This design was run with modified .lib files in place of the original ASAP7 PDK's. Gate delays, capacitances and power were changed (see the excerpt below), so these are not the results of the original ASAP7. The PDK's .lef, .gds and wire RC files are unchanged.

## config.mk

```make
export PLATFORM = asap7
export DESIGN_NAME = shift_sequencer
export DESIGN_NICKNAME = d
export VERILOG_FILES = /design/src/rtl/shift_seq_pkg.sv /design/src/rtl/shift_core.sv /design/src/rtl/shift_sequencer.sv
export SDC_FILE = /design/constraint.sdc
export NUM_CORES = 1
export LEC_CHECK = 0
export ABC_AREA = 1
export ABC_CLOCK_PERIOD_IN_PS = 1200
export BUFFER_PORTS_ARGS = -buffer_cell BUFx4_ASAP7_75t_R
export CORE_MARGIN = 2
export CORE_UTILIZATION = 59
export CORNER = WC
export DETAILED_ROUTE_END_ITERATION = 16
export GPL_ROUTABILITY_DRIVEN = 0
export PLACE_DENSITY = 0.87
export SLEW_MARGIN = 25
export SYNTH_ARGS = -nofsm -noshare
export SYNTH_HDL_FRONTEND = slang
export SYNTH_SLANG_ARGS = --single-unit
export WC_NLDM_LIB_FILES = /design/modified/asap7sc7p5t_AO_RVT_SS_nldm_211120.lib /design/modified/asap7sc7p5t_INVBUF_RVT_SS_nldm_220122.lib /design/modified/asap7sc7p5t_OA_RVT_SS_nldm_211120.lib /design/modified/asap7sc7p5t_SIMPLE_RVT_SS_nldm_211120.lib /design/modified/asap7sc7p5t_SEQ_RVT_SS_nldm_220123.lib
```

## constraint.sdc

```tcl
# times in ps, capacitances in fF
create_clock -name clk -period 1200 [get_ports clk]
set_clock_uncertainty 15 [all_clocks]
set_input_delay 60 -clock clk [delete_from_list [all_inputs] [get_ports clk]]
set_output_delay 60 -clock clk [all_outputs]
set_load 5 [all_outputs]
```

## src/rtl/shift_seq_pkg.sv

```systemverilog
// ============================================================================
// Module  : shift_seq_pkg
// Brief   : Shared widths, FSM states, directions and datapath op codes.
// Revision: 1.0 - initial release
// ============================================================================
`default_nettype none

package shift_seq_pkg;

  localparam int WIDTH_DEF = 16;
  localparam int AMT_W_DEF = 4;

  typedef enum logic [1:0] {
    IDLE  = 2'd0,
    SHIFT = 2'd1,
    DONE  = 2'd2
  } state_t;

  localparam logic DIR_RIGHT = 1'b0;
  localparam logic DIR_LEFT  = 1'b1;

  localparam logic [1:0] OP_HOLD = 2'd0;
  localparam logic [1:0] OP_LOAD = 2'd1;
  localparam logic [1:0] OP_ROR  = 2'd2;
  localparam logic [1:0] OP_ROL  = 2'd3;

endpackage

`default_nettype wire

```

## src/rtl/shift_core.sv

```systemverilog
// ============================================================================
// Module  : shift_core
// Brief   : Working register with load / rotate-right / rotate-left / hold.
// Revision: 1.0 - initial release
// ============================================================================
`default_nettype none

module shift_core
  import shift_seq_pkg::*;
#(
  parameter int WIDTH = WIDTH_DEF
) (
  input  logic             clk_i,
  input  logic             rst_ni,
  input  logic [1:0]       op_i,
  input  logic [WIDTH-1:0] data_i,
  output logic [WIDTH-1:0] data_o
);

  logic [WIDTH-1:0] data_q;
  logic [WIDTH-1:0] data_d;

  always_comb begin
    data_d = data_q;
    case (op_i)
      OP_LOAD: data_d = data_i;
      OP_ROR:  data_d = {data_q[0], data_q[WIDTH-1:1]};
      OP_ROL:  data_d = {data_q[WIDTH-2:0], data_q[WIDTH-1]};
      default: data_d = data_q;
    endcase
  end

  always_ff @(posedge clk_i or negedge rst_ni) begin
    if (!rst_ni) begin
      data_q <= '0;
    end else begin
      data_q <= data_d;
    end
  end

  assign data_o = data_q;

endmodule

`default_nettype wire

```

## src/rtl/shift_sequencer.sv

```systemverilog
// ============================================================================
// Module  : shift_sequencer
// Brief   : Multi-cycle 1-bit-per-cycle rotator with valid/ready handshakes.
//           Option macro: SHIFT_SEQUENCER_SHORTEST_EN (shortest-path rotate).
// Revision: 1.0 - initial release
// ============================================================================
`default_nettype none

module shift_sequencer
  import shift_seq_pkg::*;
#(
  parameter int WIDTH = WIDTH_DEF,
  parameter int AMT_W = AMT_W_DEF
) (
  input  logic             clk,
  input  logic             reset_n,
  input  logic             cmd_valid,
  output logic             cmd_ready,
  input  logic             cmd_dir,
  input  logic [AMT_W-1:0] cmd_amt,
  input  logic [WIDTH-1:0] cmd_data,
  output logic             res_valid,
  input  logic             res_ready,
  output logic [WIDTH-1:0] res_data,
  output logic             msb_out,
  output logic             lsb_out,
  output logic             busy
);

  state_t           state_q;
  logic [AMT_W-1:0] cnt_q;
  logic             dir_q;
  logic             cmd_ready_q;
  logic             busy_q;
  logic             res_valid_q;

  logic [AMT_W-1:0] cnt_d;
  logic             dir_d;
  logic             accept;
  logic             res_take;
  logic [1:0]       core_op;

  assign accept   = cmd_valid & cmd_ready_q;
  assign res_take = res_valid_q & res_ready;

`ifdef SHIFT_SEQUENCER_SHORTEST_EN
  // Rotating by N one way equals rotating by WIDTH-N the other way.
  always_comb begin
    cnt_d = cmd_amt;
    dir_d = cmd_dir;
    if (cmd_amt > AMT_W'(WIDTH / 2)) begin
      cnt_d = AMT_W'(WIDTH - int'(cmd_amt));
      dir_d = ~cmd_dir;
    end
  end
`else
  assign cnt_d = cmd_amt;
  assign dir_d = cmd_dir;
`endif

  always_comb begin
    core_op = OP_HOLD;
    case (state_q)
      IDLE:    if (accept) core_op = OP_LOAD;
      SHIFT:   core_op = (dir_q == DIR_LEFT) ? OP_ROL : OP_ROR;
      default: core_op = OP_HOLD;
    endcase
  end

  always_ff @(posedge clk or negedge reset_n) begin
    if (!reset_n) begin
      state_q     <= IDLE;
      cnt_q       <= '0;
      dir_q       <= DIR_RIGHT;
      cmd_ready_q <= 1'b1;
      busy_q      <= 1'b0;
      res_valid_q <= 1'b0;
    end else begin
      case (state_q)
        IDLE: begin
          if (accept) begin
            cnt_q       <= cnt_d;
            dir_q       <= dir_d;
            cmd_ready_q <= 1'b0;
            busy_q      <= 1'b1;
            if (cnt_d != '0) begin
              state_q <= SHIFT;
            end else begin
              state_q     <= DONE;
              res_valid_q <= 1'b1;
            end
          end
        end
        SHIFT: begin
          cnt_q <= cnt_q - AMT_W'(1);
          if (cnt_q == AMT_W'(1)) begin
            state_q     <= DONE;
            res_valid_q <= 1'b1;
          end
        end
        DONE: begin
          if (res_take) begin
            state_q     <= IDLE;
            cmd_ready_q <= 1'b1;
            busy_q      <= 1'b0;
            res_valid_q <= 1'b0;
          end
        end
        default: begin
          state_q     <= IDLE;
          cmd_ready_q <= 1'b1;
          busy_q      <= 1'b0;
          res_valid_q <= 1'b0;
        end
      endcase
    end
  end

  shift_core #(
    .WIDTH (WIDTH)
  ) u_core (
    .clk_i  (clk),
    .rst_ni (reset_n),
    .op_i   (core_op),
    .data_i (cmd_data),
    .data_o (res_data)
  );

  assign cmd_ready = cmd_ready_q;
  assign busy      = busy_q;
  assign res_valid = res_valid_q;
  assign msb_out   = res_data[WIDTH-1];
  assign lsb_out   = res_data[0];

endmodule

`default_nettype wire
```

## asap7_excerpts/config.mk

```make
# Excerpt of asap7/config.mk
# A value set with ?= is a default, which the design's own settings replace.
export DONT_USE_CELLS          = *x1p*_ASAP7* *xp*_ASAP7*
export DONT_USE_CELLS          += SDF* ICG*
export IO_PLACER_H             ?= M4
export IO_PLACER_V             ?= M5
export PLACE_DENSITY ?= 0.60
export MIN_ROUTING_LAYER       ?= M2
export MIN_CLK_ROUTING_LAYER   ?= M4
export MAX_ROUTING_LAYER       ?= M7
```

## asap7_excerpts/tech.lef

```lef
# Excerpt of asap7/lef/asap7_tech_1x_201209.lef
LAYER M1
  TYPE ROUTING ;
  DIRECTION VERTICAL ;
  PITCH 0.036 ;
  WIDTH 0.018 ;
END M1
LAYER M2
  TYPE ROUTING ;
  DIRECTION HORIZONTAL ;
  WIDTH 0.018 ;
  PITCH 0.045 0.036 ;
END M2
LAYER M3
  TYPE ROUTING ;
  DIRECTION VERTICAL ;
  PITCH 0.036 ;
  WIDTH 0.018 ;
END M3
LAYER M4
  TYPE ROUTING ;
  DIRECTION HORIZONTAL ;
  PITCH 0.048 ;
  WIDTH 0.024 ;
END M4
LAYER M5
  TYPE ROUTING ;
  DIRECTION VERTICAL ;
  PITCH 0.048 ;
  WIDTH 0.024 ;
END M5
LAYER M6
  TYPE ROUTING ;
  DIRECTION HORIZONTAL ;
  PITCH 0.064 ;
  WIDTH 0.032 ;
END M6
LAYER M7
  TYPE ROUTING ;
  DIRECTION VERTICAL ;
  PITCH 0.064 ;
  WIDTH 0.032 ;
  TYPE ROUTING ;
  DIRECTION VERTICAL ;
END M7
# Excerpt of asap7/lef/asap7sc7p5t_28_R_1x_220121a.lef
SITE asap7sc7p5t
  CLASS CORE ;
  SIZE 0.054 BY 0.270 ;
END asap7sc7p5t
```

## asap7_excerpts/setRC.tcl

```tcl
# Excerpt of asap7/setRC.tcl
# Resistance in kohm and capacitance in fF, per um of wire. Final timing uses extracted values instead.
set_layer_rc -layer M2 -resistance 4.62311E-02 -capacitance 1.84542E-01
set_layer_rc -layer M3 -resistance 3.63251E-02 -capacitance 1.53955E-01
set_layer_rc -layer M4 -resistance 2.03083E-02 -capacitance 1.89434E-01
set_layer_rc -layer M5 -resistance 1.93005E-02 -capacitance 1.71593E-01
set_layer_rc -layer M6 -resistance 1.18619E-02 -capacitance 1.76146E-01
set_layer_rc -layer M7 -resistance 1.25311E-02 -capacitance 1.47030E-01
set_wire_rc -signal -resistance 3.23151E-02 -capacitance 1.73323E-01
set_wire_rc -clock -resistance 5.13971E-02 -capacitance 1.44549E-01
```

## asap7_excerpts/modified/cells.lib

```liberty
/* modified .lib: these are not the original PDK's values */
/* An excerpt, not the whole library; the values are the modified ones that the flow read. It holds,
   for a selection of cell families, the type with the most instances after synthesis of the first
   run. Some cells of the worst setup path after layout of the first run are included. Delay tables
   are given for some arcs of that path, cut to the rows and columns near its slews and loads. Of an
   arc's conditions, only those that set its delay on the path are kept. Further tables are
   examples, with their first few index points only. Units and nominal conditions, the same in each
   file, are given once. Other cells, attributes and tables are omitted. */
/* /design/modified/asap7sc7p5t_AO_RVT_SS_nldm_211120.lib (modified) */
library (asap7sc7p5t_AO_RVT_SS_nldm_211120) {
  delay_model : table_lookup;
  capacitive_load_unit (1,ff);
  leakage_power_unit : "1pW";
  time_unit : "1ps";
  voltage_unit : "1V";
  nom_voltage : 0.63;
  lu_table_template (delay_template_7x7_x1) {
    variable_1 : input_net_transition;
    variable_2 : total_output_net_capacitance;
  }
  power_lut_template (power_template_7x7_x1) {
    variable_1 : input_transition_time;
    variable_2 : total_output_net_capacitance;
  }
  cell (AOI22x1_ASAP7_75t_R) {
    area : 0.1458;
    leakage_power () {
      value : 1549.7;
    }
    pin (Y) {
      direction : output;
      function : "(!A1 * !B1) + (!A1 * !B2) + (!A2 * !B1) + (!A2 * !B2)";
      max_capacitance : 46.08;
      timing () {
        related_pin : "B1";
        timing_sense : negative_unate;
        timing_type : combinational;
        when : "(!A1 * !A2 * B2)";
        cell_fall (delay_template_7x7_x1) {
          index_1 ("80, 160");
          index_2 ("0.72, 1.44, 2.88");
          values ( \
            "26.9535, 31.7801, 39.7802", \
            "35.9193, 42.128, 52.6989" \
          );
        }
      }
      timing () {
        related_pin : "B2";
        timing_sense : negative_unate;
        timing_type : combinational;
        when : "(!A1 * A2 * B1)";
        cell_rise (delay_template_7x7_x1) {
          index_1 ("20, 40, 80");
          index_2 ("0.72, 1.44, 2.88");
          values ( \
            "21.2536, 25.9816, 35.2213", \
            "25.4786, 30.7078, 40.081", \
            "31.062, 37.3747, 48.6584" \
          );
        }
      }
      internal_power () {
        related_pin : "B2";
        when : "(!A1 * !A2 * B1)";
        rise_power (power_template_7x7_x1) {
          index_1 ("5, 10, 20");
          index_2 ("0.72, 1.44");
          values ( \
            "0.488695, 0.491894", \
            "0.481926, 0.486181", \
            "0.473522, 0.478221" \
          );
        }
      }
    }
    pin (A1) {
      direction : input;
      capacitance : 1.19506;
      rise_capacitance : 1.19506;
      fall_capacitance : 1.17923;
    }
    pin (A2) {
      direction : input;
      capacitance : 1.35773;
      rise_capacitance : 1.35773;
      fall_capacitance : 1.35718;
    }
    pin (B1) {
      direction : input;
      capacitance : 1.09036;
      rise_capacitance : 1.09036;
      fall_capacitance : 1.08688;
    }
    pin (B2) {
      direction : input;
      capacitance : 1.2564;
      rise_capacitance : 1.24478;
      fall_capacitance : 1.2564;
    }
  }
}
/* /design/modified/asap7sc7p5t_INVBUF_RVT_SS_nldm_220122.lib (modified) */
library (asap7sc7p5t_INVBUF_RVT_SS_nldm_211120) {
  lu_table_template (delay_template_7x7_x1) {
    variable_1 : input_net_transition;
    variable_2 : total_output_net_capacitance;
  }
  cell (BUFx12f_ASAP7_75t_R) {
    area : 0.26244;
    leakage_power () {
      value : 10410.2;
    }
    pin (Y) {
      direction : output;
      function : "A";
      max_capacitance : 368.64;
      timing () {
        related_pin : "A";
        timing_sense : positive_unate;
        timing_type : combinational;
        cell_rise (delay_template_7x7_x1) {
          index_1 ("5, 10, 20");
          index_2 ("5.76, 11.52");
          values ( \
            "22.5915, 26.8442", \
            "24.6466, 28.9004", \
            "28.5751, 32.8012" \
          );
        }
      }
    }
    pin (A) {
      direction : input;
      capacitance : 2.69798;
      rise_capacitance : 2.69798;
      fall_capacitance : 2.69678;
    }
  }
  cell (INVx1_ASAP7_75t_R) {
    area : 0.04374;
    leakage_power () {
      value : 480.867;
    }
    pin (Y) {
      direction : output;
      function : "!A";
      max_capacitance : 46.08;
    }
    pin (A) {
      direction : input;
      capacitance : 0.688732;
      rise_capacitance : 0.688732;
      fall_capacitance : 0.687953;
    }
  }
  cell (INVx5_ASAP7_75t_R) {
    area : 0.10206;
    pin (Y) {
      direction : output;
      function : "!A";
      max_capacitance : 184.32;
      timing () {
        related_pin : "A";
        timing_sense : negative_unate;
        timing_type : combinational;
        cell_fall (delay_template_7x7_x1) {
          index_1 ("80, 160, 320");
          index_2 ("2.88, 5.76, 11.52, 23.04, 46.08");
          values ( \
            "27.1603, 36.0914, 49.6527, 69.1181, 99.0157", \
            "36.3955, 48.9289, 67.8758, 95.9216, 135.7", \
            "48.278, 66.2286, 92.346, 132.015, 187.514" \
          );
        }
      }
    }
    pin (A) {
      direction : input;
      capacitance : 3.21037;
      rise_capacitance : 3.21037;
      fall_capacitance : 3.20698;
    }
  }
}
/* /design/modified/asap7sc7p5t_OA_RVT_SS_nldm_211120.lib (modified) */
library (asap7sc7p5t_OA_RVT_SS_nldm_211120) {
  lu_table_template (delay_template_7x7_x1) {
    variable_1 : input_net_transition;
    variable_2 : total_output_net_capacitance;
  }
  cell (OA21x2_ASAP7_75t_R) {
    area : 0.10206;
    leakage_power () {
      value : 1722.02;
    }
    pin (Y) {
      direction : output;
      function : "(A1 * B) + (A2 * B)";
      max_capacitance : 92.16;
      timing () {
        related_pin : "A1";
        timing_sense : positive_unate;
        timing_type : combinational;
        cell_rise (delay_template_7x7_x1) {
          index_1 ("5, 10, 20");
          index_2 ("1.44, 2.88");
          values ( \
            "41.9742, 50.0393", \
            "44.1025, 52.1787", \
            "48.9012, 56.9388" \
          );
        }
      }
    }
    pin (A1) {
      direction : input;
      capacitance : 0.728467;
      rise_capacitance : 0.72183;
      fall_capacitance : 0.728467;
    }
    pin (A2) {
      direction : input;
      capacitance : 0.770952;
      rise_capacitance : 0.770952;
      fall_capacitance : 0.769846;
    }
    pin (B) {
      direction : input;
      capacitance : 0.754883;
      rise_capacitance : 0.754883;
      fall_capacitance : 0.746277;
    }
  }
}
/* /design/modified/asap7sc7p5t_SIMPLE_RVT_SS_nldm_211120.lib (modified) */
library (asap7sc7p5t_SIMPLE_RVT_SS_nldm_211120) {
  lu_table_template (delay_template_7x7_x1) {
    variable_1 : input_net_transition;
    variable_2 : total_output_net_capacitance;
  }
  power_lut_template (power_template_7x7_x1) {
    variable_1 : input_transition_time;
    variable_2 : total_output_net_capacitance;
  }
  cell (AND2x2_ASAP7_75t_R) {
    area : 0.08748;
    leakage_power () {
      value : 1129.23;
    }
    pin (Y) {
      direction : output;
      function : "(A * B)";
      max_capacitance : 92.16;
      timing () {
        related_pin : "A";
        timing_sense : positive_unate;
        timing_type : combinational;
        cell_rise (delay_template_7x7_x1) {
          index_1 ("5, 10, 20");
          index_2 ("1.44, 2.88");
          values ( \
            "35.9811, 43.1957", \
            "37.7943, 45.0054", \
            "41.1253, 48.3138" \
          );
        }
      }
    }
    pin (A) {
      direction : input;
      capacitance : 0.536995;
      rise_capacitance : 0.536995;
      fall_capacitance : 0.524585;
    }
    pin (B) {
      direction : input;
      capacitance : 0.588466;
      rise_capacitance : 0.587866;
      fall_capacitance : 0.588466;
    }
  }
  cell (NAND2x2_ASAP7_75t_R) {
    area : 0.1458;
    leakage_power () {
      value : 1346.26;
    }
    pin (Y) {
      direction : output;
      function : "(!A) + (!B)";
      max_capacitance : 92.16;
      timing () {
        related_pin : "A";
        timing_sense : negative_unate;
        timing_type : combinational;
        cell_rise (delay_template_7x7_x1) {
          index_1 ("5, 10");
          index_2 ("1.44, 2.88");
          values ( \
            "21.2699, 28.0319", \
            "23.5369, 30.4032" \
          );
        }
      }
    }
    pin (A) {
      direction : input;
      capacitance : 2.04199;
      rise_capacitance : 2.04199;
      fall_capacitance : 1.97258;
    }
    pin (B) {
      direction : input;
      capacitance : 2.17848;
      rise_capacitance : 2.17848;
      fall_capacitance : 2.17585;
    }
  }
  cell (NOR2x1_ASAP7_75t_R) {
    area : 0.08748;
    leakage_power () {
      value : 649.214;
    }
    pin (Y) {
      direction : output;
      function : "(!A * !B)";
      max_capacitance : 46.08;
      internal_power () {
        related_pin : "B";
        rise_power (power_template_7x7_x1) {
          index_1 ("5, 10, 20");
          index_2 ("0.72, 1.44");
          values ( \
            "0.155785, 0.158052", \
            "0.151608, 0.154328", \
            "0.148238, 0.150451" \
          );
        }
      }
    }
    pin (A) {
      direction : input;
      capacitance : 1.18466;
      rise_capacitance : 1.1505;
      fall_capacitance : 1.18466;
    }
    pin (B) {
      direction : input;
      capacitance : 1.20412;
      rise_capacitance : 1.20412;
      fall_capacitance : 1.20195;
    }
  }
  cell (NOR2x2_ASAP7_75t_R) {
    area : 0.1458;
    pin (Y) {
      direction : output;
      function : "(!A * !B)";
      max_capacitance : 92.16;
      timing () {
        related_pin : "B";
        timing_sense : negative_unate;
        timing_type : combinational;
        cell_rise (delay_template_7x7_x1) {
          index_1 ("20, 40, 80, 160");
          index_2 ("5.76, 11.52, 23.04, 46.08");
          values ( \
            "25.2712, 40.4035, 70.4108, 130.519", \
            "30.4588, 45.6501, 75.6896, 135.556", \
            "39.1197, 56.1157, 86.2894, 146.258", \
            "49.8881, 72.4981, 107.547, 167.626" \
          );
        }
      }
    }
    pin (A) {
      direction : input;
      capacitance : 2.28076;
      rise_capacitance : 2.21576;
      fall_capacitance : 2.28076;
    }
    pin (B) {
      direction : input;
      capacitance : 2.4283;
      rise_capacitance : 2.4283;
      fall_capacitance : 2.42512;
    }
  }
  cell (OR2x2_ASAP7_75t_R) {
    area : 0.08748;
    leakage_power () {
      value : 1818.61;
    }
    pin (Y) {
      direction : output;
      function : "(A) + (B)";
      max_capacitance : 92.16;
      timing () {
        related_pin : "A";
        timing_sense : positive_unate;
        timing_type : combinational;
        cell_rise (delay_template_7x7_x1) {
          index_1 ("5, 10");
          index_2 ("1.44, 2.88");
          values ( \
            "25.7096, 30.9391", \
            "27.5655, 32.7901" \
          );
        }
      }
    }
    pin (A) {
      direction : input;
      capacitance : 0.624405;
      rise_capacitance : 0.613329;
      fall_capacitance : 0.624405;
    }
    pin (B) {
      direction : input;
      capacitance : 0.642604;
      rise_capacitance : 0.642604;
      fall_capacitance : 0.641276;
    }
  }
  cell (TIEHIx1_ASAP7_75t_R) {
    area : 0.04374;
    leakage_power () {
      value : 0.552975;
    }
    pin (H) {
      direction : output;
      function : "1";
    }
  }
  cell (XOR2x2_ASAP7_75t_R) {
    area : 0.16038;
    leakage_power () {
      value : 2435.73;
    }
    pin (Y) {
      direction : output;
      function : "(A * !B) + (!A * B)";
      max_capacitance : 92.16;
      timing () {
        related_pin : "A";
        timing_sense : positive_unate;
        timing_type : combinational;
        when : "!B";
        cell_rise (delay_template_7x7_x1) {
          index_1 ("5, 10");
          index_2 ("1.44, 2.88, 5.76");
          values ( \
            "31.4247, 37.2331, 47.2408", \
            "32.8103, 38.6063, 48.607" \
          );
        }
      }
    }
    pin (A) {
      direction : input;
      capacitance : 1.14379;
      rise_capacitance : 1.05773;
      fall_capacitance : 1.14379;
    }
    pin (B) {
      direction : input;
      capacitance : 1.21656;
      rise_capacitance : 1.21656;
      fall_capacitance : 1.20576;
    }
  }
}
/* /design/modified/asap7sc7p5t_SEQ_RVT_SS_nldm_220123.lib (modified) */
library (asap7sc7p5t_SEQ_RVT_SS_nldm_220123) {
  lu_table_template (delay_template_7x7) {
    variable_1 : input_net_transition;
    variable_2 : total_output_net_capacitance;
  }
  power_lut_template (passive_power_template_7x1) {
    variable_1 : input_transition_time;
  }
  cell (DFFASRHQNx1_ASAP7_75t_R) {
    area : 0.37908;
    leakage_power () {
      value : 2722.99;
    }
    pin (QN) {
      direction : output;
      function : "IQN";
      max_capacitance : 46.08;
      timing () {
        related_pin : "CLK";
        timing_sense : non_unate;
        timing_type : rising_edge;
        cell_rise (delay_template_7x7) {
          index_1 ("80, 160");
          index_2 ("5.76, 11.52");
          values ( \
            "181.29, 230.622", \
            "200.843, 250.175" \
          );
        }
      }
    }
    pin (CLK) {
      direction : input;
      capacitance : 0.603235;
      rise_capacitance : 0.603235;
      fall_capacitance : 0.60242;
      internal_power () {
        when : "(!D * !RESETN * !SETN * !QN)";
        rise_power (passive_power_template_7x1) {
          index_1 ("5, 10");
          values ( \
            "0.301421, 0.299188" \
          );
        }
      }
    }
    pin (D) {
      direction : input;
      capacitance : 0.733657;
      rise_capacitance : 0.733657;
      fall_capacitance : 0.725153;
    }
    pin (RESETN) {
      direction : input;
      capacitance : 0.978595;
      rise_capacitance : 0.978595;
      fall_capacitance : 0.974482;
    }
    pin (SETN) {
      direction : input;
      capacitance : 1.42671;
      rise_capacitance : 1.42671;
      fall_capacitance : 1.426;
    }
    ff (IQN,IQNN) {
      clear : "!SETN";
      clocked_on : "CLK";
      next_state : "!D";
      preset : "!RESETN";
    }
  }
}
```

(results with the modified .lib)
# After elaboration in Yosys (flattened, before gate mapping)
# Index checks and enable logic that the tools add are counted.
# word_totals
regBits,26
inputBits,25
output_inout_bits,21
elab_cells,51
# classes
addsub,1
n_eq_ne,10
muxes,21
bitwise,3
reduce_logical,9
# ops
operator,count
$pmux 16 s3,1
$mux 1,9
$pmux 1 s3,3
$mux 2,4
$ne 2x2->1 const B,4
$pmux 4 s2,1
$eq 2x2->1 const B,3
$pmux 2 s3,1
$reduce_and 3->1,2
$eq 2x1->1 const B,2
$eq 4x1->1 const B,1
$mux 4,1
$pmux 2 s2,1
$reduce_and 2->1,2
$reduce_and 4->1,1
$reduce_bool 4->1,1
$sub 4x1->4 const B,1
$reduce_bool 3->1,1
$and 1x1->1,2
$logic_not 2->1,1
$reduce_bool 2->1,1
$not 1->1,1

# Logic depth before layout (Yosys ltp)
# Gate-level depths: netlist of the first run.
# logic_depth
ltp_word,5
depth_mapped,10
mapped_depth_nobuf,10

# Modules after synthesis
# From an unflattened synthesis of the first run, not the netlist that was laid out.
# hier_totals
cells_unflattened,226
hier_area_um2,29.495
# by_module_without_submodules
module,instances,cells_each,area_each_um2
shift_core,1,144,18.983
shift_sequencer,1,82,10.512

# Worst setup path before layout of the first run
# No wires, ideal clock.
# synth_timing
path_type,reg-to-reg
startpoint,register state_q[0]
endpoint,"register u_core.data_q[10], in the netlist u_core.data_o[10]"
setup_time_ps,53.0
t_arrival_ps,406.2
required_ps,1132.0
slack_ps,725.8
path_stages_with_launch,7
n_path_buf,1
period_less_slack_ps,474.2
cell_sequence,DFFASRHQNx1 -> NAND2x2 -> NOR2x2 -> NOR2x2 -> INVx5 -> BUFx6f -> AOI22x1
# synth_between
elab_chain_cells,4
word_cells_on_any_way,8
classes_between,eq/ne: 4; mux: 2; reduce/logical: 2
# synth_lines
element,line_no,rtl
from (decl),shift_sequencer.sv:30,state_t state_q;
from (signal assigned),shift_sequencer.sv:72,state_q <= IDLE;
from (signal assigned),shift_sequencer.sv:87,state_q <= SHIFT;
from (signal assigned),shift_sequencer.sv:89,state_q <= DONE;
$eq 2x1->1 or $logic_not 2->1 (tied branches),shift_sequencer.sv:63,case (state_q)
$pmux 2 s2 (*),shift_sequencer.sv:63,
$eq 2x2->1 or $eq 2x1->1 (tied branches),shift_core.sv:25,case (op_i)
$pmux 16 s3 or $reduce_bool 3->1 (tied branches),n/a,
to (signal assigned),shift_core.sv:37,data_q <= data_d;
to (decl),shift_core.sv:20,logic [WIDTH-1:0] data_q;
# Mark *: on every way between the ends. The rest lies on a longest branch, timed or not.
# A chain may end at the register's enable or synchronous reset.

# Final worst setup path of the first run
# layout_timing
startpoint,register state_q[1]
endpoint,"register u_core.data_q[9], in the netlist u_core.data_o[9]"
# Same word-level chain as after synthesis.

# The excerpt's cells in the synthesized netlist of the first run
# synth_cell_usage
cell_type,count,total_area_um2
AOI22x1,32,4.666
DFFASRHQNx1,26,9.856
INVx1,21,0.919
NOR2x1,15,1.312
BUFx12f,4,1.050
NOR2x2,4,0.583
INVx5,3,0.306
NAND2x2,2,0.292
AND2x2,2,0.175
XOR2x2,1,0.160
OA21x2,1,0.102
OR2x2,1,0.087
TIEHIx1,1,0.044
other types (10),56,5.876
all cells,169,25.428

# Worst setup path after layout of the first run, arc by arc
# Extracted parasitics: loads include the wires, and delays are computed at the effective capacitance, not at the whole load.
# layout_launch
path_type,reg-to-reg
launch_clock_arrival_ps,89.1
# layout_arcs
cell_type,pins,edge_in_out,input_wire_delay_ps,input_transition_ps,load_cap_fF,cell_delay_ps,t_out_ps
DFFASRHQNx1,CLK -> QN,rise -> rise,0.0,87.0,10.15,220.2,309.4
INVx5,A -> Y,rise -> fall,0.7,212.1,4.81,49.7,359.7
NOR2x2,B -> Y,fall -> rise,0.3,62.7,10.41,48.2,408.2
INVx5,A -> Y,rise -> fall,0.5,82.5,29.78,74.4,483.1
NOR2x2,B -> Y,fall -> rise,2.4,104.5,19.76,81.7,567.3
AOI22x1,B1 -> Y,rise -> fall,3.8,137.0,1.51,39.6,610.7
AOI22x1,B2 -> Y,fall -> rise,0.2,48.8,0.95,28.5,639.3
# layout_path_end
t_arrival_ps,639.4
required_ps,1237.0
slack_ps,597.6

(results with the modified .lib)
==> results of run 1 <==
## area by class of cell
cell class              count  area share (%)
flip-flops and latches     26           30.14
tie cells                  26           3.477
inverters                  35           5.707
well taps                  46           4.102
clock buffers               4           1.025
multi-input cells          97           36.34
repair buffers             68           19.22
## tightest hold or removal path, cell delays in order
cell and delay, ps:
BUFx2_ASAP7_75t_R 25, BUFx4_ASAP7_75t_R 41, AOI22x1_ASAP7_75t_R 18, AOI22x1_ASAP7_75t_R 18
## per-stage QoR
stage | hold slack [ps] | util [%] | total power, uW
floorplan | -9.410 | - | 192.9
global placement | 72.66 | 76.23 | 206.5
detailed placement | 72.17 | 76.23 | 208.7
CTS | 0.8865 | 80.87 | 221.8
global route | 2.299 | 81.27 | 227.8
finish | 6.198 | 81.27 | 221.3
## worst max-delay path by stage
stage	end	slack (ps)	depth (start not counted)
finish	u_core.data_o[9]	598	6
global route	u_core.data_o[9]	575	6
CTS	u_core.data_o[9]	599	6
detailed placement	u_core.data_o[9]	615	6
global placement	u_core.data_o[6]	623	6
floorplan	u_core.data_o[10]	726	6
## report_power, final
group / total, uW / switching (uW) / internal (uW) / leakage [uW]
sequential: 64.2 / 11.8 / 52.3 / 0.0445
clock: 12.4 / 7.37 / 4.99 / 0.00434
combinational: 145 / 82.9 / 61.6 / 0.168
## cells in the final DEF, fill, tap and decap left out, types with 2 or more instances in the layout
cell type / instances
BUFx4_ASAP7_75t_R: 45
AOI22x1_ASAP7_75t_R: 32
DFFASRHQNx1_ASAP7_75t_R: 26
TIEHIx1_ASAP7_75t_R: 26
BUFx2_ASAP7_75t_R: 25
AOI21x1_ASAP7_75t_R: 24
INVx1_ASAP7_75t_R: 21
NOR2x1_ASAP7_75t_R: 15
INVx2_ASAP7_75t_R: 11
AO21x1_ASAP7_75t_R: 9
NOR2x2_ASAP7_75t_R: 4
INVx5_ASAP7_75t_R: 3
NAND2x2_ASAP7_75t_R: 2
AND2x2_ASAP7_75t_R: 2
NOR3x1_ASAP7_75t_R: 2
## kinds of logic after synthesis
logic type,synth area share (%)
compound gates,34.29
buf+inv,14.33
simple gates,11.81
flops,38.76
xor+xnor,0.6307
other cells,0.1720
## state kept, by name (all words and copies together), names as in the netlist
name,flops
res_valid,1
cnt_q,4
busy,1
u_core.data_o,16
dir_q,1
cmd_ready,1
state_q,2
## per-layer routing
layer	vias to the layer above	wire length, um	GRT usage, %
M7	-	0	0
M6	0	0	0
M5	0	24	1.975
M4	28	44	2.029
M3	119	263	12.16
M2	1013	185	11.42
M1	713	-	-
==> results.md, run 1 <==
CTS:
- TritonCTS built the clock tree.
- The clock network latency to the later pin of the worst-skew pair is 91 ps.
- CTS saw 26 sinks.
- In this run, post-CTS hold repair placed 21 buffers.
- Buffers inserted during clock tree synthesis total 3.
- The tree is rooted in a BUFx2_ASAP7_75t_R.
- The number of setup buffers added after CTS is 0.
- The number of gates resized after CTS was 0.
- The register clock-pin slew on the reported worst setup and hold paths is 91 ps.
- Counting along the longest clock path gives a buffer depth of 2.
- In this run the number of H-tree levels came out at 1.

Worst setup path:
- The register-to-register setup slack is 598 ps.
- Walking the worst path, the cells encountered are INVx5 -> NOR2x2 -> INVx5 -> NOR2x2 -> AOI22x1 -> AOI22x1.
- Grouping stages by cell kind, the critical path spends the most delay in flip-flops.
- The delay of the slowest cell on the worst path is 220 ps.
- The critical setup path kind is reg -> reg.
- For this design, the slowest cell found on the critical path is DFFASRHQNx1_ASAP7_75t_R.
- Together, buffers and inverters on the worst path number 2.
- The critical path startpoint is state_q[1].
- The worst register-to-register path begins at state_q[1].
- The cell count of the worst reg-to-reg path is 6.
- The required time reported for the critical path endpoint is 1237 ps.
- At the worst endpoint, the arrival time is 639 ps.
- The type of destination of the critical path is a register.
- The worst setup path is launched from a register.
- The critical-path maximum fanout is 20.
- The endpoint identified for the worst register-to-register timing path is u_core.data_o[9].

Timing:
- Across all setup checks in the final design, the least slack found is 597.6 ps.
- The clock period could shrink to 602.4 ps.
- The final number of max-transition violations is 0.
- In the finished design, the share of the clock period the worst path needs comes to 50.20%.
- Setup repair after global routing left no endpoint under its margin.
- The final number of hold-violating endpoints is 0.
- Setup violations remaining at the end of the flow were counted as 0.
- The worst slew margin relative to its limit is 33.71%.
- Adding up every negative setup slack in the final design gives 0 ps.
- For the pin with the worst max-slew slack, the measured transition is 212.1 ps.
- Timing would allow up to 1.660 GHz.

Layout:
- The finished layout holds 302 standard cells, fillers aside.
- After the last flow step, the layout net total stands at 282.
- After routing the design area is 32.70 sq um.
- The final-layout fill cell count is 194.
- The register area is 9.856 sq um.
- The antenna diode count is 0.
- The footprint of the multi-input gates is 11.88 sq um.
- The post-route netlist has 38.67% of its cells at a drive strength greater than 1.
- The area growth from synthesis to final layout is 28.61%.

Hold path:
- The hold path depth is 4.
- The min-delay analysis places its worst path in the category in -> reg.
- The startpoint of the lowest-slack hold path is cmd_data[11].
- The worst hold path terminates at u_core.data_o[11].

Job:
- The tool flagged a number of max-cap violations equal to 0.

Power:
- IR analysis of the VDD net gives a maximum drop of 0.002635 V.
- For this design the static power due to leakage is 0.2167 uW.
- In this run the power density over the cells is 6767 nW/um^2.

Drt:
- The routed layout has 1,873 vias.
- After detailed routing, the number of vias per cell comes to 6.202.
- Dividing the detail-routed wire length by the instance count gives 1.715 um.
- The number of DRC markers in iteration 0 is 50.
- In this run the remaining antenna-violating nets after routing total 0.
- The detailed-route DRC error count is 0.
- The final wirelength is 518 um.
- The first detailed-routing pass took 2 iterations.

Global routing:
- The remaining global-route overflow is 0.
- The first-pass GRT wire length is 841 um.
- The pin count of the biggest net entering global routing is 35.
- The via count of the first global-routing pass is 1,804.
- The overall fraction of global-route tracks in use is 5.708%.

Synthesis:
- The commonest cells after synthesis are 32 x AOI22x1_ASAP7_75t_R, 26 x DFFASRHQNx1_ASAP7_75t_R, 24 x AOI21x1_ASAP7_75t_R.
- Counting every instance in the synthesized netlist gives 169.
- The portion of the post-synthesis area used by sequential elements is 38.76%.
- The most common flop cell mapped by yosys is DFFASRHQNx1_ASAP7_75t_R.
- The average footprint of a synthesized cell is 0.1505 sq um.
- The top cell type's share of synthesized area is 38.76%.
- Yosys attributes the largest share of cell area to DFFASRHQNx1_ASAP7_75t_R 39%, AOI22x1_ASAP7_75t_R 18%, AOI21x1_ASAP7_75t_R 11%.
- The async set or reset register ratio after synthesis is 100.0%.
- The number of different library cells used by synthesis comes to 23.
- DFFASRHQNx1_ASAP7_75t_R takes more of the synthesized area than any other cell.
- Yosys instantiated no cell more often than AOI22x1_ASAP7_75t_R.
- The count of synthesis-stage warnings from yosys is 1.
- The number of synthesized register bits is 26.
- After synthesis the cells add up to 25.43 sq um.

Floorplan:
- The height of the die is 10.56 um.
- The initial core utilization is 63.19%.
- For this design the top-level I/O count stands at 46.
- The width of the chip is 10.56 um.
- Row generation in the floorplan step produced 23 rows.
- The die outline area is 111.6 sq um.
- The core region is 40.24 sq um.

Placement:
- Prior to clock tree synthesis, the placed netlist has a worst setup slack of 615.3 ps.
- After detailed placement, the total cell area comes to 30.68 sq um.
- Counting tap cells, the placed design contains a total of 275 instances.
- During placement, the flow inserted port buffers numbering 45.
- The placed wire-length estimate is 411.6 um.

Outcome:
- The run finished with clean final reports.
No activity file was read; power rests on OpenSTA's default activity.
==> run 2: changes to the inputs <==
--- a/config.mk
+++ b/config.mk
@@ -6,14 +6,14 @@
 export NUM_CORES = 1
 export LEC_CHECK = 0
 export ABC_AREA = 1
-export ABC_CLOCK_PERIOD_IN_PS = 1200
+export ABC_CLOCK_PERIOD_IN_PS = 610
 export BUFFER_PORTS_ARGS = -buffer_cell BUFx4_ASAP7_75t_R
 export CORE_MARGIN = 2
-export CORE_UTILIZATION = 59
+export CORE_UTILIZATION = 55
 export CORNER = WC
 export DETAILED_ROUTE_END_ITERATION = 16
 export GPL_ROUTABILITY_DRIVEN = 0
-export PLACE_DENSITY = 0.87
+export PLACE_DENSITY = 0.82
 export SLEW_MARGIN = 25
 export SYNTH_ARGS = -nofsm -noshare
 export SYNTH_HDL_FRONTEND = slang
==> constraint.sdc (replaced) <==
# times in ps, capacitances in fF
create_clock -name clk -period 610 [get_ports clk]
set_clock_uncertainty 15 [all_clocks]
set_input_delay 30.5 -clock clk [delete_from_list [all_inputs] [get_ports clk]]
set_output_delay 30.5 -clock clk [all_outputs]
set_load 5 [all_outputs]
(results with the modified .lib)
==> run 2 against run 1 <==
  * The flow now finishes with violations (hold timing)
  * Final area increased by 7.7%
  * First-iteration DRC count increased by 12%
  * Sequential share of layout area decreased by 2.2 points
  * Fmax increased by 3.3%
  * Setup slack got worse by 570 ps
  * Cell count increased by 11%
  * Global-route usage increased by 0.49 points
  * Critical path depth increased by 1
  * Critical path type unchanged
  * Critical endpoint is now u_core.data_o[2]
  * Largest power group unchanged
==> results.md, run 2 (same netlist as run 1, synthesis figures left out) <==
CTS:
- The maximum buffer depth of the clock tree is 2 (unchanged).
- The CTS tree is done (unchanged).
- The post-CTS resize count is 0 (unchanged).
- The number of sinks driven by the clock tree was 26 (unchanged).
- The total CTS buffers was 3 (unchanged).
- The total setup buffers inserted after CTS is 0 (unchanged).
- The CTS root buffer is BUFx2_ASAP7_75t_R (unchanged).
- The register clock-pin slew on the reported worst setup and hold paths is 99 ps (was 91 ps).
- The clock network latency to the later pin of the worst-skew pair is 95 ps (was 91 ps).
- The maximum level of the CTS H-tree is 1 (unchanged).

Drt:
- The number of detailed-route iterations in the first pass is 2 (unchanged).
- The M2 wire length came to 208 um (was 185 um).
- The detailed-route DRC error count is 0 (unchanged).
- The via count is 2,093 (was 1,873).
- The average routed wire per standard cell was 1.699 um (was 1.715 um).
- The M4 layer wire length in the routed design is 72 um (was 44 um).
- The final wirelength was 571 um (was 518 um).
- The count of nets left with antenna violations after detail routing came to 0 (unchanged).
- The M3 wire length was 268 um (was 263 um).
- The number of vias per cell is 6.229 (was 6.202).
- The number of DRC markers in iteration 0 is 56 (was 50).

Timing:
- The final number of hold-violating endpoints is 1 (was 0).
- The minimum clock period is 583.0 ps (was 602.4 ps).
- The worst hold-check slack was -0.8195 ps (was 6.198 ps).
- The final critical-path share of the clock period is 95.57% (was 50.20%).
- The transition time at the pin with the least slew margin is 176.7 ps (was 212.1 ps).
- The final number of max-transition violations was 0 (unchanged).
- The worst slew margin relative to its limit is 44.78% (was 33.71%).
- RSZ-0062 raised after global routing: false (unchanged).
- The count of final setup violators is 0 (unchanged).
- The highest achievable clock rate is 1.715 GHz (was 1.660 GHz).
- The summed negative setup slack over all endpoints is 0 ps (unchanged).

Global routing:
- The remaining global-route overflow is 0 (unchanged).
- The M4 track demand over resource in global routing is 2.371% (was 2.029%).
- The pin count of the biggest net entering global routing came to 27 (was 35).
- The via count of the first global-routing pass is 1,967 (was 1,804).
- The M2 usage is 13.91% (was 11.42%).
- The peak-usage layer in the global routing report is M2 (was M3).
- The M3 demand-to-capacity share in global routing is 12.17% (was 12.16%).
- The overall fraction of global-route tracks in use was 6.197% (was 5.708%).
- The first-pass GRT wire length is 939 um (was 841 um).

Floorplan:
- The die outline area is 116.6 sq um (was 111.6 sq um).
- The area of the placeable core came to 43.39 sq um (was 40.24 sq um).
- The initial core utilization is 58.60% (was 63.19%).
- The count of boundary I/O pins is 46 (unchanged).
- The cell row count came to 24 (was 23).
- The height of the die came to 10.80 um (was 10.56 um).
- The width of the chip is 10.80 um (was 10.56 um).

Power:
- The net switching power of the design is 206.7 uW (was 102.1 uW).
- The portion of total power attributed to combinational logic is 66.8% (was 65.4%).
- The ratio of total power to cell area came to 12,720 nW/um^2 (was 6767 nW/um^2).
- The share of total power consumed by net switching is 46.12% (was 46.14%).
- The sequential fraction of design power is 28.1% (was 29.0%).
- The total power consumption of the routed design came to 448.1 uW (was 221.3 uW).
- The clock network power share is 5.1% (was 5.6%).
- The standby leakage power is 0.2479 uW (was 0.2167 uW).
- The maximum VDD drop is 0.003368 V (was 0.002635 V).
- The design internal power came to 241.2 uW (was 119.0 uW).

Hold path:
- The path class of the lowest-slack min-delay path is in -> async (was in -> reg).

Job:
- The max-capacitance violation count is 0 (unchanged).

Worst setup path:
- The endpoint of the worst register-to-register path is u_core.data_o[2] (was u_core.data_o[9]).
- The required time reported for the critical path endpoint is 665 ps (was 1237 ps).
- The startpoint type of the worst setup path is a register (unchanged).
- The beginning of the worst register-to-register path is state_q[1] (unchanged).
- The register-to-register setup slack is 27 ps (was 598 ps).
- The arrival time of the worst setup path is 638 ps (was 639 ps).
- The cell count of the worst reg-to-reg path was 7 (was 6).
- The critical-path maximum fanout is 16 (was 20).
- The critical setup path kind is reg -> reg (unchanged).
- The type of destination of the critical path is a register (unchanged).

Layout:
- The antenna diode count is 0 (unchanged).
- The area growth from synthesis to final layout is 38.53% (was 28.61%).
- The net count reported at finish is 314 (was 282).
- The number of standard cells in the final layout excluding fillers is 336 (was 302).
- The flip-flop count of the largest register, all copies and words added is 16 (unchanged).
- Commonest cells after routing, fill and taps aside: 54 x BUFx2_ASAP7_75t_R, 45 x BUFx4_ASAP7_75t_R, 32 x AOI22x1_ASAP7_75t_R, 26 x DFFASRHQNx1_ASAP7_75t_R, 26 x TIEHIx1_ASAP7_75t_R (was 45 x BUFx4_ASAP7_75t_R, 32 x AOI22x1_ASAP7_75t_R, 26 x DFFASRHQNx1_ASAP7_75t_R, 26 x TIEHIx1_ASAP7_75t_R, 25 x BUFx2_ASAP7_75t_R).
- The footprint of the multi-input gates is 11.88 sq um (unchanged).
- The most common cell after layout, fill and taps aside is BUFx2_ASAP7_75t_R (was BUFx4_ASAP7_75t_R).
- The final-layout fill cell count is 206 (was 194).
- The register area is 9.856 sq um (unchanged).
- The final standard cell area without fillers is 35.23 sq um (was 32.70 sq um).
- The ratio of cells with drive above 1 in the final layout was 45.49% (was 38.67%).

Placement:
- The number of buffer cells added on primary ports is 45 (unchanged).
- The total placed instance area is 31.19 sq um (was 30.68 sq um).
- The placed wire-length estimate is 432.1 um (was 411.6 um).
- The cell count after placement was 281 (was 275).

Outcome:
- Result of the run: finished, violations left (was complete, no violations).
- The final reports fail on hold timing.
run 2: cell types whose count changed in the layout (fill, tap and decap cells not counted):
cell and delta:
BUFx2_ASAP7_75t_R +29, BUFx6f_ASAP7_75t_R +2, INVx4_ASAP7_75t_R +1, BUFx3_ASAP7_75t_R +1, BUFx4f_ASAP7_75t_R -1
run 2: cell type report:
class,instances,share of cell area (%)
flip-flops and latches,26,27.98
tie cells,26,3.228
clock inverters,1,0.2483
multi-input cells,97,33.73
inverters,35,5.298
repair buffers,100,24.92
clock buffers,3,0.6209
well taps,48,3.974
run 2: worst max path at each step:
stage | startpoint | to | slack, ps | depth (start not counted)
4_1_cts | state_q[1] | u_core.data_o[2] | 43 | 7
3_3_place_gp | state_q[1] | u_core.data_o[10] | 85 | 6
5_1_grt | state_q[1] | u_core.data_o[2] | 18 | 7
3_5_place_dp | state_q[1] | u_core.data_o[6] | 75 | 6
6_report | state_q[1] | u_core.data_o[2] | 27 | 7
2_1_floorplan | state_q[0] | u_core.data_o[10] | 136 | 6
run 2: power by group through the flow:
stage	sequential [uW]	clock [uW]	combinational, uW
after floorplan	124	0	255
after global placement	127	0	286
after detailed placement	128	0	289
after CTS	126	23.1	299
after global routing	127	24.4	310
final	126	23.0	299
run 2: timing repair:
item	CTS	global route
hold buffers	48	3
endpoints found under the hold margin	48	3
endpoints found under the setup margin	0	0
run 2: critical path: stages (launching register included):
cell	delay, ps
DFFASRHQNx1_ASAP7_75t_R	200
INVx5_ASAP7_75t_R	46
NOR2x2_ASAP7_75t_R	45
INVx5_ASAP7_75t_R	63
NOR2x2_ASAP7_75t_R	77
AOI22x1_ASAP7_75t_R	35
BUFx2_ASAP7_75t_R	44
AOI22x1_ASAP7_75t_R	22
run 2: routing by layer:
layer,vias up,share of wire [%]
M1,777,-
M2,1139,36
M3,153,47
M4,24,13
M5,0,3.7
M6,0,0
M7,-,0
run 2: through the flow:
step	util, %	setup slack, ps
floorplan	-	135.8
global placement	71.88	84.94
detailed placement	71.88	74.89
CTS	80.65	43.45
global route	81.18	18.21
finish	81.18	27.01
==> run 3: changes to the inputs <==
--- a/config.mk
+++ b/config.mk
@@ -13,7 +13,9 @@
 export CORNER = WC
 export DETAILED_ROUTE_END_ITERATION = 16
 export GPL_ROUTABILITY_DRIVEN = 0
+export HOLD_SLACK_MARGIN = 8.0
 export PLACE_DENSITY = 0.82
+export SKIP_CTS_REPAIR_TIMING = 1
 export SLEW_MARGIN = 25
 export SYNTH_ARGS = -nofsm -noshare
 export SYNTH_HDL_FRONTEND = slang
(results with the modified .lib)
==> run 3 against run 2 <==
  * The run now ends clean
  * Total power rose by 4.0%
  * Cell count rose by 4.5%
  * Non-clock buffer count rose by 15
  * Utilization rose by 2.7 points
  * Via count rose by 2.5%
==> results.md, run 3 (same netlist as run 1, synthesis figures left out) <==
Timing:
- The worst slew margin relative to its limit is 50.54% (was 44.78%).
- The final number of max-transition violations is 0 (unchanged).
- The transition time at the pin with the least slew margin came to 158.3 ps (was 176.7 ps).
- The final critical-path share of the clock period is 96.54% (was 95.57%).
- The minimum clock period was 588.9 ps (was 583.0 ps).
- The final number of hold-violating endpoints is 0 (was 1).
- RSZ-0062 raised after global routing: false (unchanged).
- The count of final setup violators is 0 (unchanged).
- The post-route worst setup slack is 21.09 ps (was 27.01 ps).
- The summed negative setup slack over all endpoints came to 0 ps (unchanged).
- The highest achievable clock rate came to 1.698 GHz (was 1.715 GHz).

Job:
- The max-capacitance violation count is 0 (unchanged).

Drt:
- The final wirelength is 598 um (was 571 um).
- The detailed-route DRC error count came to 0 (unchanged).
- The via count is 2,146 (was 2,093).
- The average routed wire per standard cell is 1.704 um (was 1.699 um).
- The number of DRC markers in iteration 0 came to 39 (was 56).
- The M3 wire length is 282 um (was 268 um).
- The count of nets left with antenna violations after detail routing is 0 (unchanged).
- The number of detailed-route iterations in the first pass is 2 (unchanged).
- The M4 layer wire length in the routed design was 69 um (was 72 um).
- The M2 wire length is 220 um (was 208 um).
- The number of vias per cell came to 6.114 (was 6.229).

Worst setup path:
- The arrival time of the worst setup path is 632 ps (was 638 ps).
- The beginning of the worst register-to-register path is state_q[1] (unchanged).
- The last element of the critical path is u_core.data_o[4] (was u_core.data_o[2]).
- The critical setup path kind is reg -> reg (unchanged).
- The endpoint of the worst register-to-register path is u_core.data_o[4] (was u_core.data_o[2]).
- The critical path startpoint is state_q[1] (unchanged).
- The critical-path maximum fanout is 16 (unchanged).
- The type of destination of the critical path is a register (unchanged).
- The cell count of the worst reg-to-reg path is 7 (unchanged).
- The register-to-register setup slack was 21 ps (was 27 ps).
- The delay of the slowest cell on the worst path is 199 ps (was 200 ps).
- The critical-path cell with the highest stage delay is DFFASRHQNx1_ASAP7_75t_R (unchanged).
- The startpoint type of the worst setup path was a register (unchanged).
- Cell breakdown of the critical path: INVx5 -> NOR2x2 -> INVx5 -> NOR2x2 -> AOI22x1 -> BUFx2 -> AOI22x1 (unchanged).
- The required time reported for the critical path endpoint is 653 ps (was 665 ps).

CTS:
- The maximum level of the CTS H-tree is 1 (unchanged).
- The CTS root buffer is BUFx2_ASAP7_75t_R (unchanged).
- The CTS tree is done (unchanged).
- The clock network latency to the later pin of the worst-skew pair is 96 ps (was 95 ps).
- The register clock-pin slew on the reported worst setup and hold paths is 100 ps (was 99 ps).
- The number of sinks driven by the clock tree is 26 (unchanged).
- The total CTS buffers came to 3 (unchanged).
- The maximum buffer depth of the clock tree was 2 (unchanged).

Power:
- The standby leakage power came to 0.2623 uW (was 0.2479 uW).
- The maximum VDD drop is 0.003413 V (was 0.003368 V).
- The ratio of total power to cell area came to 12,810 nW/um^2 (was 12,720 nW/um^2).
- The total power consumption of the routed design came to 466.2 uW (was 448.1 uW).

Layout:
- The final standard cell area without fillers is 36.41 sq um (was 35.23 sq um).
- The most common cell after layout, fill and taps aside is BUFx2_ASAP7_75t_R (unchanged).
- The ratio of cells with drive above 1 in the final layout is 48.18% (was 45.49%).
- The flip-flop count of the largest register, all copies and words added came to 16 (unchanged).
- The net count reported at finish is 329 (was 314).
- The antenna diode count is 0 (unchanged).
- The area growth from synthesis to final layout is 43.17% (was 38.53%).
- Commonest cells after routing, fill and taps aside: 69 x BUFx2_ASAP7_75t_R, 45 x BUFx4_ASAP7_75t_R, 32 x AOI22x1_ASAP7_75t_R, 26 x DFFASRHQNx1_ASAP7_75t_R, 26 x TIEHIx1_ASAP7_75t_R (was 54 x BUFx2_ASAP7_75t_R, 45 x BUFx4_ASAP7_75t_R, 32 x AOI22x1_ASAP7_75t_R, 26 x DFFASRHQNx1_ASAP7_75t_R, 26 x TIEHIx1_ASAP7_75t_R).

Global routing:
- The overall fraction of global-route tracks in use is 5.721% (was 6.197%).
- The via count of the first global-routing pass is 1,702 (was 1,967).
- The remaining global-route overflow is 0 (unchanged).
- The pin count of the biggest net entering global routing came to 27 (unchanged).
- The first-pass GRT wire length is 853 um (was 939 um).

Floorplan:
- The cell row count came to 24 (unchanged).
- The area of the placeable core came to 43.39 sq um (unchanged).
- The initial core utilization came to 58.60% (unchanged).
- The width of the chip came to 10.80 um (unchanged).
- The height of the die is 10.80 um (unchanged).
- The die outline area came to 116.6 sq um (unchanged).
- The count of boundary I/O pins is 46 (unchanged).

Outcome:
- Result of the run: complete, no violations (was finished, violations left).

Placement:
- The total placed instance area is 31.19 sq um (unchanged).
- The worst setup slack before clock tree synthesis came to 74.89 ps (unchanged).
- The number of buffer cells added on primary ports came to 45 (unchanged).
- The placed wire-length estimate is 432.1 um (unchanged).

Hold path:
- The path class of the lowest-slack min-delay path is in -> reg (was in -> async).
[run 3: changes by cell type in the layout (fill, tap and decap cells not counted), sizes merged]
cell | previous run | this run
BUF | 103 | 118
[run 3: layer usage]
metal  vias up  share of wire (%)  global-route usage, %
M4          26                 12                  2.512
M6           0                  0                      0
M1         807                  -                      -
M5           0                4.3                  2.002
M7           -                  0                      0
M2        1159                 37                  12.81
M3         154                 47                  10.65
[run 3: worst min path at each step]
stage               startpoint               end  cells after the start
floorplan              reset_n         cmd_ready                      0
global placement       reset_n  u_core.data_o[4]                      1
detailed placement     reset_n  u_core.data_o[4]                      1
CTS                    reset_n  u_core.data_o[2]                      1
global route        cmd_amt[1]        state_q[0]                      5
finish              cmd_amt[1]        state_q[0]                      5
[run 3: power by group]
part           internal (uW)  switching (uW)  total, uW
Sequential               103            23.1        126
Clock                   7.10            16.0       23.2
Combinational            145             172        317
Total                    255             211        466
[run 3: cell type report]
| type | count | area (sq um) |
|---|---|---|
| Tap cell | 48 | 1.400 |
| Sequential cell | 26 | 9.856 |
| Tie cell | 26 | 1.137 |
| Inverter | 35 | 1.866 |
| Clock inverter | 1 | 0.08748 |
| Clock buffer | 3 | 0.2187 |
| Fill cell | 185 | 6.984 |
| Timing Repair Buffer | 115 | 9.958 |
| Multi-Input combinational cell | 97 | 11.88 |
[run 3: critical path: cells and delay by family, from the launching register on]
kind,cells,cell delay (ps)
compound gates,2,56
buf+inv,3,150
flops,1,199
simple gates,2,122
[run 3: stage by stage]
step | util [%] | hold WS, ps | cells
2_1_floorplan | - | -38.91 | 194
3_3_place_gp | 71.88 | 43.25 | 281
3_5_place_dp | 71.88 | 43.16 | 281
4_1_cts | 72.58 | -86.91 | 285
5_1_grt | 83.90 | 9.428 | 351
6_report | 83.90 | 8.227 | 351
